==> src/rtl/capture_pkg.sv <==
// Shared constants, record type and output-stage state encoding for the capture scheduler.
package capture_pkg;

   localparam int DEF_NCH  = 4;
   localparam int DEF_CW   = 8;
   localparam int DEF_SYNC = 2;
   localparam int CHW      = $clog2(DEF_NCH);

   typedef struct packed {
      logic [CHW-1:0]    chan;
      logic [DEF_CW-1:0] ts;
   } cap_rec_t;

   typedef enum logic {
      EMPTY = 1'b0,
      FULL  = 1'b1
   } out_state_t;

   // Cyclic successor of v in the range 0..n-1
   function automatic int wrap_inc(input int v, input int n);
      return (v + 1 >= n) ? 0 : v + 1;
   endfunction

endpackage

==> src/rtl/capture_scheduler_rr_arbiter.sv <==
// NCH-way round-robin arbiter: picks the first requester at or after the pointer, cyclically.
module rr_arbiter
   import capture_pkg::*;
#(
   parameter int NCH = DEF_NCH
) (
   input  logic [NCH-1:0]         i_req,
   input  logic [$clog2(NCH)-1:0] i_ptr,
   output logic [NCH-1:0]         o_grant,
   output logic [$clog2(NCH)-1:0] o_idx,
   output logic                   o_any
);

   localparam int IW = $clog2(NCH);

   int            w_pos;
   logic [IW-1:0] w_idx;

   // Scan from the pointer around the ring; the first request found wins
   always_comb begin
      o_grant = '0;
      o_idx   = '0;
      o_any   = 1'b0;
      w_pos   = 0;
      w_idx   = '0;
      for (int k = 0; k < NCH; k++) begin
         w_pos = int'(i_ptr) + k;
         if (w_pos >= NCH) w_pos = w_pos - NCH;
         w_idx = IW'(w_pos);
         if (!o_any && i_req[w_idx]) begin
            o_any          = 1'b1;
            o_grant[w_idx] = 1'b1;
            o_idx          = w_idx;
         end
      end
   end

endmodule

==> src/rtl/capture_scheduler.sv <==
// Multi-channel input capture: synchronize, rising-edge timestamp into per-channel slots,
// drain slots round-robin into a single valid/ready record port with sticky flags.
module capture_scheduler
   import capture_pkg::*;
#(
   parameter int NCH         = DEF_NCH,
   parameter int CW          = DEF_CW,
   parameter int SYNC_STAGES = DEF_SYNC
) (
   input  logic                   clk,
   input  logic                   rst,
   input  logic [NCH-1:0]         sig,
   input  logic [NCH-1:0]         en,
   output logic                   cap_valid,
   input  logic                   cap_ready,
   output logic [$clog2(NCH)-1:0] cap_chan,
   output logic [CW-1:0]          cap_ts,
   output logic                   int_flag,
   input  logic                   int_clr,
   output logic [NCH-1:0]         ovr,
   input  logic                   ovr_clr
);

   localparam int IW = $clog2(NCH);

   logic [CW-1:0]  r_tb;
   logic [NCH-1:0] r_sync [SYNC_STAGES];
   logic [NCH-1:0] r_prev;
   logic [NCH-1:0] r_pending;
   logic [CW-1:0]  r_slot [NCH];
   logic [IW-1:0]  r_rr_ptr;
   out_state_t     r_state;
   out_state_t     w_state_nxt;
   logic [IW-1:0]  r_cap_chan;
   logic [CW-1:0]  r_cap_ts;
   logic           r_int_flag;
   logic [NCH-1:0] r_ovr;

   logic [NCH-1:0] w_rise;
   logic [NCH-1:0] w_arb_grant;
   logic [NCH-1:0] w_take;
   logic [NCH-1:0] w_ovr_set;
   logic [IW-1:0]  w_arb_idx;
   logic           w_arb_any;
   logic           w_loadable;
   logic           w_do_grant;

   // Free-running timebase, wraps naturally at 2^CW
   always_ff @(posedge clk) begin
      if (rst) r_tb <= '0;
      else     r_tb <= r_tb + CW'(1);
   end

   // Synchronizer chain plus one delayed copy of its output for edge detection
   always_ff @(posedge clk) begin
      if (rst) begin
         for (int s = 0; s < SYNC_STAGES; s++) r_sync[s] <= '0;
         r_prev <= '0;
      end else begin
         r_sync[0] <= sig;
         for (int s = 1; s < SYNC_STAGES; s++) r_sync[s] <= r_sync[s-1];
         r_prev <= r_sync[SYNC_STAGES-1];
      end
   end

   assign w_rise = r_sync[SYNC_STAGES-1] & ~r_prev & en;

   rr_arbiter #(.NCH(NCH)) u_arb (
      .i_req   (r_pending),
      .i_ptr   (r_rr_ptr),
      .o_grant (w_arb_grant),
      .o_idx   (w_arb_idx),
      .o_any   (w_arb_any)
   );

   // Output stage next state: load when empty or when the held record is being taken
   always_comb begin
      w_state_nxt = r_state;
      w_loadable  = (r_state == EMPTY) || cap_ready;
      w_do_grant  = w_loadable && w_arb_any;
      if (w_do_grant)                        w_state_nxt = FULL;
      else if (r_state == FULL && cap_ready) w_state_nxt = EMPTY;
   end

   // A slot granted this cycle may be refilled by a simultaneous rise without overrun
   assign w_take    = w_arb_grant & {NCH{w_do_grant}};
   assign w_ovr_set = w_rise & r_pending & ~w_take;

   // Output stage state register
   always_ff @(posedge clk) begin
      if (rst) r_state <= EMPTY;
      else     r_state <= w_state_nxt;
   end

   // Pending slots: first undelivered timestamp wins, later rises only flag overrun
   always_ff @(posedge clk) begin
      if (rst) begin
         r_pending <= '0;
         for (int i = 0; i < NCH; i++) r_slot[i] <= '0;
      end else begin
         for (int i = 0; i < NCH; i++) begin
            if (w_rise[i] && (!r_pending[i] || w_take[i])) begin
               r_slot[i]    <= r_tb;
               r_pending[i] <= 1'b1;
            end else if (w_take[i]) begin
               r_pending[i] <= 1'b0;
            end
         end
      end
   end

   // Output record and round-robin pointer, updated only on a grant
   always_ff @(posedge clk) begin
      if (rst) begin
         r_cap_chan <= '0;
         r_cap_ts   <= '0;
         r_rr_ptr   <= '0;
      end else if (w_do_grant) begin
         r_cap_chan <= w_arb_idx;
         r_cap_ts   <= r_slot[w_arb_idx];
         r_rr_ptr   <= IW'(wrap_inc(int'(w_arb_idx), NCH));
      end
   end

   // Sticky flags: a set in the same cycle as a clear takes priority
   always_ff @(posedge clk) begin
      if (rst) begin
         r_int_flag <= 1'b0;
         r_ovr      <= '0;
      end else begin
         if (cap_valid && cap_ready) r_int_flag <= 1'b1;
         else if (int_clr)           r_int_flag <= 1'b0;
         r_ovr <= (r_ovr & ~{NCH{ovr_clr}}) | w_ovr_set;
      end
   end

   assign cap_valid = (r_state == FULL);
   assign cap_chan  = r_cap_chan;
   assign cap_ts    = r_cap_ts;
   assign int_flag  = r_int_flag;
   assign ovr       = r_ovr;

endmodule

==> config.mk <==
export PLATFORM = ihp-sg13g2
export DESIGN_NAME = capture_scheduler
export DESIGN_NICKNAME = d
export VERILOG_FILES = /design/src/rtl/capture_pkg.sv /design/src/rtl/capture_scheduler_rr_arbiter.sv /design/src/rtl/capture_scheduler.sv
export SDC_FILE = /design/constraint.sdc
export NUM_CORES = 1
export LEC_CHECK = 0
export ABC_AREA = 1
export BUFFER_PORTS_ARGS = -buffer_cell sg13g2_buf_2
export CAP_MARGIN = 20
export CORE_AREA = 22 22 163 124
export CTS_CLUSTER_DIAMETER = 120
export CTS_CLUSTER_SIZE = 7
export DETAILED_ROUTE_END_ITERATION = 10
export DIE_AREA = 0 0 185 146
export PLACE_DENSITY = 0.75
export SYNTH_ARGS = -nofsm -noshare
export SYNTH_HDL_FRONTEND = slang
export SYNTH_SLANG_ARGS = --single-unit
export TNS_END_PERCENT = 30
==> constraint.sdc <==
create_clock -name clk -period 3.8 [get_ports clk]
set_input_delay 0.38 -clock clk [delete_from_list [all_inputs] [get_ports clk]]
set_output_delay 0.38 -clock clk [all_outputs]
set_load 0.03 [all_outputs]
==> metrics.md, run 1 <==
| Metric | Value |
|---|---|
| Result of the run | complete, but fails checks |
| Violated checks | max-fanout violations |
| Max Cap Viol | 0 |
| Wire length of the first global-routing pass | 19700 um |
| Pin count of the biggest net entering global routing | 17 |
| Clock sink count | 74 |
| IR Drop Worst-Case VDD | 3.35 mV |
| Final Hold Viols | 0 |
| Area of all sequential standard cells | 3630 um^2 |
| Critical setup path kind | reg2reg |
| Top cells by area in the synthesized netlist | dfrbpq_1 (53%), nand2_1 (8.7%), nand3_1 (8.0%), nand4_1 (5.3%), nand2b_1 (4.5%) |
| Clock H-tree levels | 4 |
| Max_slew headroom | 0.866 |
| DRC | 0 |
| Standby leakage power | a little under 400 nW |
| Average cell area after synthesis | about 15 um^2 |
| Endpoint class of the critical path | register |
| Sum of internal, switching and leakage power | 0.00221 W |
| Post-layout min period | 2.00 ns |
| Clock-pin slew of the registers on the worst-case setup and hold paths | 0.03 ns |
| Initial DRC Count | 118 |
| Combinational family with the most area after synthesis | simple AND/OR/NAND/NOR gates |
| Routability congestion estimate from global placement | 0.493 |
| Final standard cell count with taps included and fillers excluded | 584 |
| Post-Synthesis Cells | 440 |
| Core Box Area | 13800 um^2 |
| Top-level port count | 29 |
| Critical Path RT | approximately 4.0 ns |
| Area fraction in and, or, nand and nor cells after synthesis | 0.369 |
| Metal3 WL | 5870 um |
| Parity-gate share of the synthesized area counting xor and xnor cells | 0.00213 |
| Utilization of the core after routing | 0.611 |
| TAP cells | 0 |
| Synth Register Bits | between 70 and 80 |
| Dominant cell by count in the synthesized netlist | nand2_1 |
| Instance count after placement with tap cells included | 561 |
| Mux cell area share after synthesis | 0 |
| Detailed Routing Iterations Pass 1 | 4 |
| Clock tree skew after final layout | 0.0122 ns |
| Hold slack final | 0.233 ns |
| Max-fanout violation count | 1 |
| DR top layer | Metal4 |
| Pwr/cell area | 262 nW/um^2 |
| Startpoint kind of the worst setup timing path | register |
| Post-CTS Setup Inserts | 0 |
| Number of different library cells in the post-synthesis netlist | 24 |
| Antenna-violating nets left | 0 |
| Metal2 routed wirelength after detailed routing | 6060 um |
| Setup violation total in the final timing report | 0 |
| Resized cells post-CTS | 0 |
| Fraction of final layout cells sized beyond drive strength 1 | 0.122 |
| Bufs on Longest Clock Path | 2 |
| Metal4 wire len | 358 um |
| CTS root buffer | buf_8 |
| Hold_buf cts | 0 |
| Data arrival time at the worst-slack endpoint | 2.17 ns |
| Routed WL | 12300 um |
| Area occupied by multi-input gates | 2800 um^2 |
| Congestion Overflow GR | 0 |
| N_diodes | 0 |
| Total global-route track usage | 0.0636 |
| Cell taking the most area after synthesis | dfrbpq_1 |
| Area Overhead vs Synth | 24.0% |
| Cell area after synthesis | 6810 um^2 |
| X dimension of the die | 185 um |
| DR vias | roughly 3200 |
| Vert. Die Dim | 146 um |
| Max Fanout on Critical Path | 8 |
| Slew of the pin with the lowest slew margin | 0.335 ns |
| Total Negative Setup Slacks | 0 ns |
| Post-detail-place hpwl | 9740 um |
| Path type of the worst min-delay path | in2reg |
| Effective utilization at floorplan | 0.492 |
| Number of global-route vias before repair | 3238 |
| Ratio of final minimum period to clock period | 0.526 |
| Unrepaired setup endpoints after global routing | no |
| TritonCTS clock tree | built |
| Port Buffer Count | 28 |
| Average wire length per cell after detail routing | 21.0 um |
| Synth warn | 1 |
| Most numerous cell types in the synthesized netlist | nand2_1 (82), dfrbpq_1 (74), nand3_1 (60), nor2_1 (36), nand2b_1 (34) |
| Area of the die | 27000 um^2 |
| Fin nets | 593 |
| Max-slew violation total from the final report | 0 |
| Synthesized-area fraction occupied by ao, oa, aoi and oai cells | 0.0400 |
| Max frequency | 0.500 GHz |
| Sequential area share after synthesis | 0.533 |
| Post-detailed-route via-to-cell ratio | 5.41 |
| Most used flip-flop cell after synthesis | dfrbpq_1 |
| Fill cell total of the finished layout | 711 |
| Inserted Clock Buffers | 17 |
| Share of the synthesized area in the top cell type | 0.533 |
| Antenna violations before repair | 0 |
| Cell row count | 26 |
| Worst-skew pair later-pin latency | about 0.30 ns |
power breakdown:
| part | internal [W] | switching [W] | total [W] |
|---|---|---|---|
| logic | 0.0000720 | 0.000141 | 0.000213 |
| registers | 0.00109 | 0.0000123 | 0.00111 |
| clock network | 0.000634 | 0.000261 | 0.000895 |
worst max-delay path, cell delays in order (launching register included):
cell and delay (ns):
dfrbpq_1 0.20, buf_1 0.24, inv_8 0.06, nand2_1 0.06
nand2_1 0.12, nor2_2 0.14, nand2_2 0.09, nor2_1 0.09
nor2_1 0.08, nor2b_2 0.14, inv_2 0.07, buf_1 0.15
buf_1 0.15, nand2b_1 0.07, nand3_1 0.07, nand2_1 0.06
nor2_1 0.04, nor2_1 0.05
cell families after synthesis:
logic type | Yosys count
other cells | 1
flops | 74
compound gates | 30
buf+inv | 46
xor+xnor | 1
simple gates | 288
area by class of cell:
class,instances,area share
inverters,27,0.0196
flip-flops and latches,74,0.429
multi-input cells,319,0.331
clock inverters,6,0.00387
clock buffers,17,0.0888
tie cells,74,0.0636
repair buffers,67,0.0636
routing by layer:
| metal | track usage | vias up |
|---|---|---|
| Metal5 | 0 | - |
| Metal2 | 0.145 | 1341 |
| Metal4 | 0.00149 | 0 |
| Metal1 | - | 1739 |
| Metal3 | 0.111 | 77 |
path summary, 6_finish.rpt:
kind | startpoint | depth (start not counted) | slack [ns] | end
worst max-delay path | r_rr_ptr[0]$_SDFFE_PP0P_ | 17 | 1.80 | cap_ts[7]$_SDFFE_PP0P_
worst min-delay path | sig[3] | 2 | 0.23 | r_sync[0][3]$_SDFF_PP0_
worst max register to register | r_rr_ptr[0]$_SDFFE_PP0P_ | 17 | 1.80 | cap_ts[7]$_SDFFE_PP0P_
worst min register to register | r_sync[0][1]$_SDFF_PP0_ | 1 | 0.26 | r_sync[0][5]$_SDFF_PP0_
cell usage in the layout (no fill, tap or decap):
master	instances
nand2_1	82
dfrbpq_1	74
tiehi	74
nand3_1	60
buf_1	39
nor2_1	36
nand2b_1	34
nand4_1	33
inv_1	29
buf_2	28
nand2_2	16
a21oi_1	16
buf_16	16
o21ai_1	14
nor2b_1	11
nor3_1	9
nor2_2	4
inv_2	3
inv_8	1
xnor2_1	1
nor2b_2	1
nor3_2	1
nand3b_1	1
buf_8	1
state kept, by name, indices dropped and copies added (netlist names):
| signal | flops |
|---|---|
| r_tb | 8 |
| r_prev | 4 |
| r_pending | 4 |
| int_flag | 1 |
| r_slot | 32 |
| cap_valid | 1 |
| r_sync | 8 |
| cap_chan | 2 |
| cap_ts | 8 |
| r_rr_ptr | 2 |
| ovr | 4 |
stage by stage:
stage                     setup WS [ns]  cell area [um^2]
after floorplan                    2.38              7340
after global placement             1.93              7660
after detailed placement           1.85              7660
after CTS                          1.85              8440
after global routing               1.63              8440
final                              1.80              8440
No activity file was read; power rests on OpenSTA's default activity.
==> run 2, diff against run 1 <==
==> constraint.sdc (replaced) <==
create_clock -name clk -period 2 [get_ports clk]
set_input_delay 0.2 -clock clk [delete_from_list [all_inputs] [get_ports clk]]
set_output_delay 0.2 -clock clk [all_outputs]
set_load 0.03 [all_outputs]
==> run 2 against run 1 <==
Flip-flop and latch count unchanged. Largest power group unchanged. Register-to-register slack worse by 1.6 ns. Critical endpoint is now r_slot[3][4]$_SDFFCE_PN0P_. Count of clock-buffer cells in the layout unchanged. Combinational power is 91% higher. Highest routed layer is now Metal5. Critical path depth down 2. Via count grew 1.0%. The flow still finishes with violations (max-fanout violations). First-iteration DRC count increased by 67%. Setup slack got worse by 1.6 ns. Clock skew is 0.0021 ns lower.
==> metrics.md, run 2 (synthesis gave the netlist of run 1 again) <==
| Metric | Value |
|---|---|
| CP max-delay cell | dfrbpq_1 |
| Clock H-tree levels | 4 |
| Max Cap Viol | 0 |
| DR vias | 3190 |
| Area of all sequential standard cells | 3630 um^2 |
| Result of the run | complete, but fails checks |
| Sum of internal, switching and leakage power | 0.00420 W |
| Antenna violations before repair | 0 |
| Area Overhead vs Synth | 24.1% |
| Most common library cell in the layout ignoring fill and taps | nand2_1 |
| Placement-stage cell area | 7660 um^2 |
| Total Negative Setup Slacks | 0 ns |
| Most flops, register | r_slot |
| Pre-CTS setup slack | 0.186 ns |
| Most repeated library cell on the critical path | nand2_2 |
| Slowest stage delay, CP | between 0.2 and 0.3 ns |
| Endpoint class of the critical path | register |
| TritonCTS clock tree | built |
| Post-CTS Setup Inserts | 0 |
| Area occupied by multi-input gates | 2800 um^2 |
| DRC | 0 |
| Post-detailed-route via-to-cell ratio | 5.46 |
| Clock tree skew after final layout | 0.0101 ns |
| Post-layout min period | between 1.5 and 2 ns |
| Clock-pin slew of the registers on the worst-case setup and hold paths | 0.03 ns |
| IR Drop Worst-Case VDD | roughly 9.9 mV |
| Pwr/cell area | 498 nW/um^2 |
| Ratio of final minimum period to clock period | 0.918 |
| Worst-skew pair later-pin latency | roughly 0.30 ns |
| Routability congestion estimate from global placement | 0.489 |
| Area of the die | around 27000 um^2 |
| Resized cells post-CTS | 0 |
| Congestion Overflow GR | 0 |
| Design Area, Final | ~8400 um^2 |
| Setup violation total in the final timing report | 0 |
| Fill cell total of the finished layout | 725 |
| Standby leakage power | 383 nW |
| Total global-route track usage | 0.0642 |
| Max-slew violation total from the final report | 0 |
| Cell breakdown of the critical path | buf_2 -> nand2_2 -> inv_2 -> nor2_1 -> nand2_2 -> nand2_2 -> nor2_2 -> inv_1 -> nand2_1 -> nor2b_2 -> nand3_1 -> nand2_2 -> buf_1 -> nand4_1 -> nand2_1 |
| Metal2 routed wirelength after detailed routing | 6110 um |
| CTS root buffer | buf_8 |
| DR top layer | Metal5 |
| Critical Path RT | 2.17 ns |
| Metal3 WL | 5760 um |
| Final Hold Viols | 0 |
| Number of flip-flops under the largest register name | 32 |
| Antenna-violating nets left | 0 |
| Max frequency | 0.545 GHz |
| Post-detail-place hpwl | 9710 um |
| Max_slew headroom | 0.895 |
| Unrepaired setup endpoints after global routing | no |
| Effective utilization at floorplan | 0.492 |
| Bufs on Longest Clock Path | 2 |
| Average wire length per cell after detail routing | about 21 um |
| N_diodes | 0 |
| Data arrival time at the worst-slack endpoint | 2.01 ns |
| Core Box Area | 13800 um^2 |
| Vert. Die Dim | 146 um |
| Port Buffer Count | 28 |
| Slew of the pin with the lowest slew margin | about 0.26 ns |
| Setup WS post-layout | between 0.15 and 0.2 ns |
| TAP cells | 0 |
| Hold_buf cts | 0 |
| Startpoint kind of the worst setup timing path | register |
| Fraction of final layout cells sized beyond drive strength 1 | 0.125 |
| Wire length of the first global-routing pass | 19900 um |
| Max-fanout violation count | 1 |
| Routed WL | 12200 um |
| Number of global-route vias before repair | 3247 |
| Initial DRC Count | 197 |
| Instance count after placement with tap cells included | between 500 and 600 |
| Max Fanout on Critical Path | 8 |
| X dimension of the die | around 190 um |
| Inserted Clock Buffers | 17 |
| Metal4 wire len | 287 um |
| Final standard cell count with taps included and fillers excluded | 584 |
| Detailed Routing Iterations Pass 1 | 5 |
| Clock sink count | 74 |
| Path type of the worst min-delay path | in2reg |
| Pin count of the biggest net entering global routing | 17 |
| Top-level port count | 29 |
| Violated checks | max-fanout violations |
| Critical setup path kind | reg2reg |
| Fin nets | 593 |
| Cell row count | 26 |
| Commonest cells after routing, fill and taps aside | nand2_1 (82), dfrbpq_1 (74), tiehi (74) |
## run 2: changes by cell type in the layout (fill, tap and decap cells not counted)
cell	delta
buf_1	-2
buf_2	+2
## run 2: per-layer routing
layer   track usage  vias up
Metal5            0        -
Metal4     0.000166        2
Metal3        0.110       68
Metal2        0.150     1381
Metal1            -     1739
## run 2: power breakdown
group / switching (W) / internal [W]
logic: 0.000269 / 0.000138
registers: 0.0000269 / 0.00208
clock network: 0.000487 / 0.00120
total: 0.000782 / 0.00342
## run 2: final timing paths
path	startpoint	endpoint	slack, ns	cells after the start
worst max-delay path	r_rr_ptr[0]$_SDFFE_PP0P_	r_slot[3][4]$_SDFFCE_PN0P_	0.16	15
worst min register to register	r_sync[0][2]$_SDFF_PP0_	r_sync[0][6]$_SDFF_PP0_	0.26	1
worst min-delay path	sig[3]	r_sync[0][3]$_SDFF_PP0_	0.05	2
worst max register to register	r_rr_ptr[0]$_SDFFE_PP0P_	r_slot[3][4]$_SDFFCE_PN0P_	0.16	15
## run 2: area by class of cell
class,count,share of cell area
Sequential cell,74,0.429
Multi-Input combinational cell,319,0.331
Clock buffer,17,0.0887
Timing Repair Buffer,67,0.0640
Tie cell,74,0.0636
Inverter,27,0.0195
Clock inverter,6,0.00387
## run 2: per-stage QoR
step	hold slack [ns]	utilization
2_1_floorplan	0.246	-
3_3_place_gp	0.248	0.554
3_5_place_dp	0.249	0.554
4_1_cts	0.0441	0.611
5_1_grt	0.0390	0.611
6_report	0.0507	0.611
## run 2: critical path, delay by kind of cell, from the launching register on
| family | cells | cell delay, ns |
|---|---|---|
| simple gates | 11 | 1.00 |
| flops | 1 | 0.28 |
| buf+inv | 4 | 0.43 |
==> run 3, diff against run 2 <==
==> constraint.sdc (replaced) <==
create_clock -name clk -period 2.31 [get_ports clk]
set_input_delay 0.231 -clock clk [delete_from_list [all_inputs] [get_ports clk]]
set_output_delay 0.231 -clock clk [all_outputs]
set_load 0.03 [all_outputs]
==> run 3 against run 2 <==
The flow still finishes with violations (max-fanout violations). Clock power fell by 13%. Core utilization down 0.13 points. Count of clock-buffer cells in the layout did not move. Design area shrank 0.21%. Global-route usage is essentially flat. Maximum frequency fell by 7.3%. Combinational power down 15%. Hold slack improved by 0.035 ns. Sequential power shrank 14%. First-iteration DRC count is 37% lower. Power is 13% lower. Largest power group unchanged.
==> metrics.md, run 3 (synthesis gave the netlist of run 1 again) <==
| Metric | Value |
|---|---|
| Hold_buf cts | 0 |
| X dimension of the die | 185 um |
| Inserted Clock Buffers | 17 |
| Clock tree skew after final layout | 0.00674 ns |
| Average wire length per cell after detail routing | 21.4 um |
| Metal3 WL | between 5000 and 6000 um |
| Path type of the worst min-delay path | in2reg |
| Unrepaired setup endpoints after global routing | no |
| DR vias | 3153 |
| TritonCTS clock tree | built |
| Slew of the pin with the lowest slew margin | 0.288 ns |
| Area Overhead vs Synth | 23.8% |
| Setup violation total in the final timing report | 0 |
| Wire length of the first global-routing pass | 19800 um |
| Area occupied by multi-input gates | 2800 um^2 |
| Top-level port count | 29 |
| Core Box Area | 13800 um^2 |
| Fraction of final layout cells sized beyond drive strength 1 | 0.122 |
| Routed WL | 12400 um |
| Total Negative Setup Slacks | 0 ns |
| TAP cells | 0 |
| Data arrival time at the worst-slack endpoint | 2.15 ns |
| Most flops, register | r_slot |
| Area of all sequential standard cells | 3630 um^2 |
| Commonest cells after routing, fill and taps aside | nand2_1 (82), dfrbpq_1 (74), tiehi (74) |
| N_diodes | 0 |
| Area of the die | 27000 um^2 |
| Max Fanout on Critical Path | 8 |
| Total global-route track usage | 0.0644 |
| Critical setup path kind | reg2reg |
| Violated checks | max-fanout violations |
| Initial DRC Count | 125 |
| Setup WS post-layout | 0.330 ns |
| Worst min-delay path startpoint | sig[0] |
| Vert. Die Dim | 146 um |
| Effective utilization at floorplan | 0.492 |
| Startpoint kind of the worst setup timing path | register |
| Max Cap Viol | 0 |
| Design Area, Final | 8430 um^2 |
| Metal2 routed wirelength after detailed routing | around 6300 um |
| Post-detail-place hpwl | 9740 um |
| Congestion Overflow GR | 0 |
| Cell row count | 26 |
| Port Buffer Count | 28 |
| Post-layout min period | 1.98 ns |
| Placement-stage cell area | 7650 um^2 |
| Pre-CTS setup slack | 0.350 ns |
| Result of the run | complete, but fails checks |
| Pwr/cell area | around 430 nW/um^2 |
| Pin count of the biggest net entering global routing | 17 |
| Antenna violations before repair | 0 |
| Max-fanout violation count | 1 |
| Standby leakage power | 382 nW |
| Fin nets | just under 600 |
| Detailed Routing Iterations Pass 1 | 4 |
| Worst r2r src | r_rr_ptr[0]$_SDFFE_PP0P_ |
| Ratio of final minimum period to clock period | 0.857 |
| Number of global-route vias before repair | 3219 |
| Fill cell total of the finished layout | slightly above 700 |
| Most common library cell in the layout ignoring fill and taps | nand2_1 |
| Final Hold Viols | 0 |
| Max frequency | 0.505 GHz |
| DRC | 0 |
| Clock H-tree levels | 4 |
| Routability congestion estimate from global placement | 0.494 |
| Bufs on Longest Clock Path | 2 |
| Clock sink count | 74 |
| CTS root buffer | buf_8 |
| Endpoint class of the critical path | register |
| Antenna-violating nets left | 0 |
| Hold slack final | 0.0854 ns |
| Resized cells post-CTS | 0 |
| Critical Path RT | 2.48 ns |
| Max-slew violation total from the final report | 0 |
| Post-CTS Setup Inserts | 0 |
| Max_slew headroom | 0.885 |
| Post-detailed-route via-to-cell ratio | between 5 and 6 |
| Worst-skew pair later-pin latency | approximately 0.29 ns |
| Metal4 wire len | about 190 um |
| Number of flip-flops under the largest register name | 32 |
| Clock-pin slew of the registers on the worst-case setup and hold paths | 0.03 ns |
| Launch point of the critical path | r_rr_ptr[0]$_SDFFE_PP0P_ |
| IR Drop Worst-Case VDD | 11.0 mV |
run 3: cell type report:
class,count,share of cell area
sequential,74,0.430
multi-input combinational,319,0.332
clock buffer,17,0.0889
tie,74,0.0637
timing repair buffer,65,0.0620
inverter,27,0.0196
clock inverter,6,0.00388
run 3: final timing paths:
path,cells past startpoint,to,slack (ns)
setup / recovery,15,r_slot[3][7]$_SDFFCE_PN0P_,0.33
hold / removal,2,r_sync[0][0]$_SDFF_PP0_,0.09
hold reg to reg,1,r_sync[0][7]$_SDFF_PP0_,0.26
setup reg to reg,15,r_slot[3][7]$_SDFFCE_PN0P_,0.33
run 3: per-layer routing:
layer | up-vias | part of all wire | track usage
Metal5 | - | 0.00032 | 0
Metal4 | 3 | 0.015 | 0
Metal3 | 51 | 0.48 | 0.111
Metal2 | 1367 | 0.50 | 0.150
Metal1 | 1732 | - | -
run 3: per-stage QoR:
step / total power (W) / util / std cells
global route: 0.00375 / 0.610 / 582
finish: 0.00364 / 0.610 / 582
detailed placement: 0.00218 / 0.553 / 559
floorplan: 0.00211 / - / 513
global placement: 0.00217 / 0.553 / 559
CTS: 0.00365 / 0.610 / 582
run 3: report_power, final:
group          internal [W]  total, W  switching [W]
clock network       0.00104   0.00147       0.000427
registers           0.00180   0.00182      0.0000221
logic              0.000118  0.000346       0.000229
run 3: critical path, stage by stage, from the launching register on:
cell and delay, ns:
dfrbpq_1 0.24, buf_1 0.21, inv_8 0.06, nand2_1 0.05, nand2_1 0.08, nor2_2 0.12, inv_1 0.05, o21ai_1 0.25
inv_2 0.10, buf_1 0.14, nand3_1 0.11, nand2_2 0.08, nand2_2 0.04, buf_1 0.15, nand3_1 0.11, nand2_1 0.05
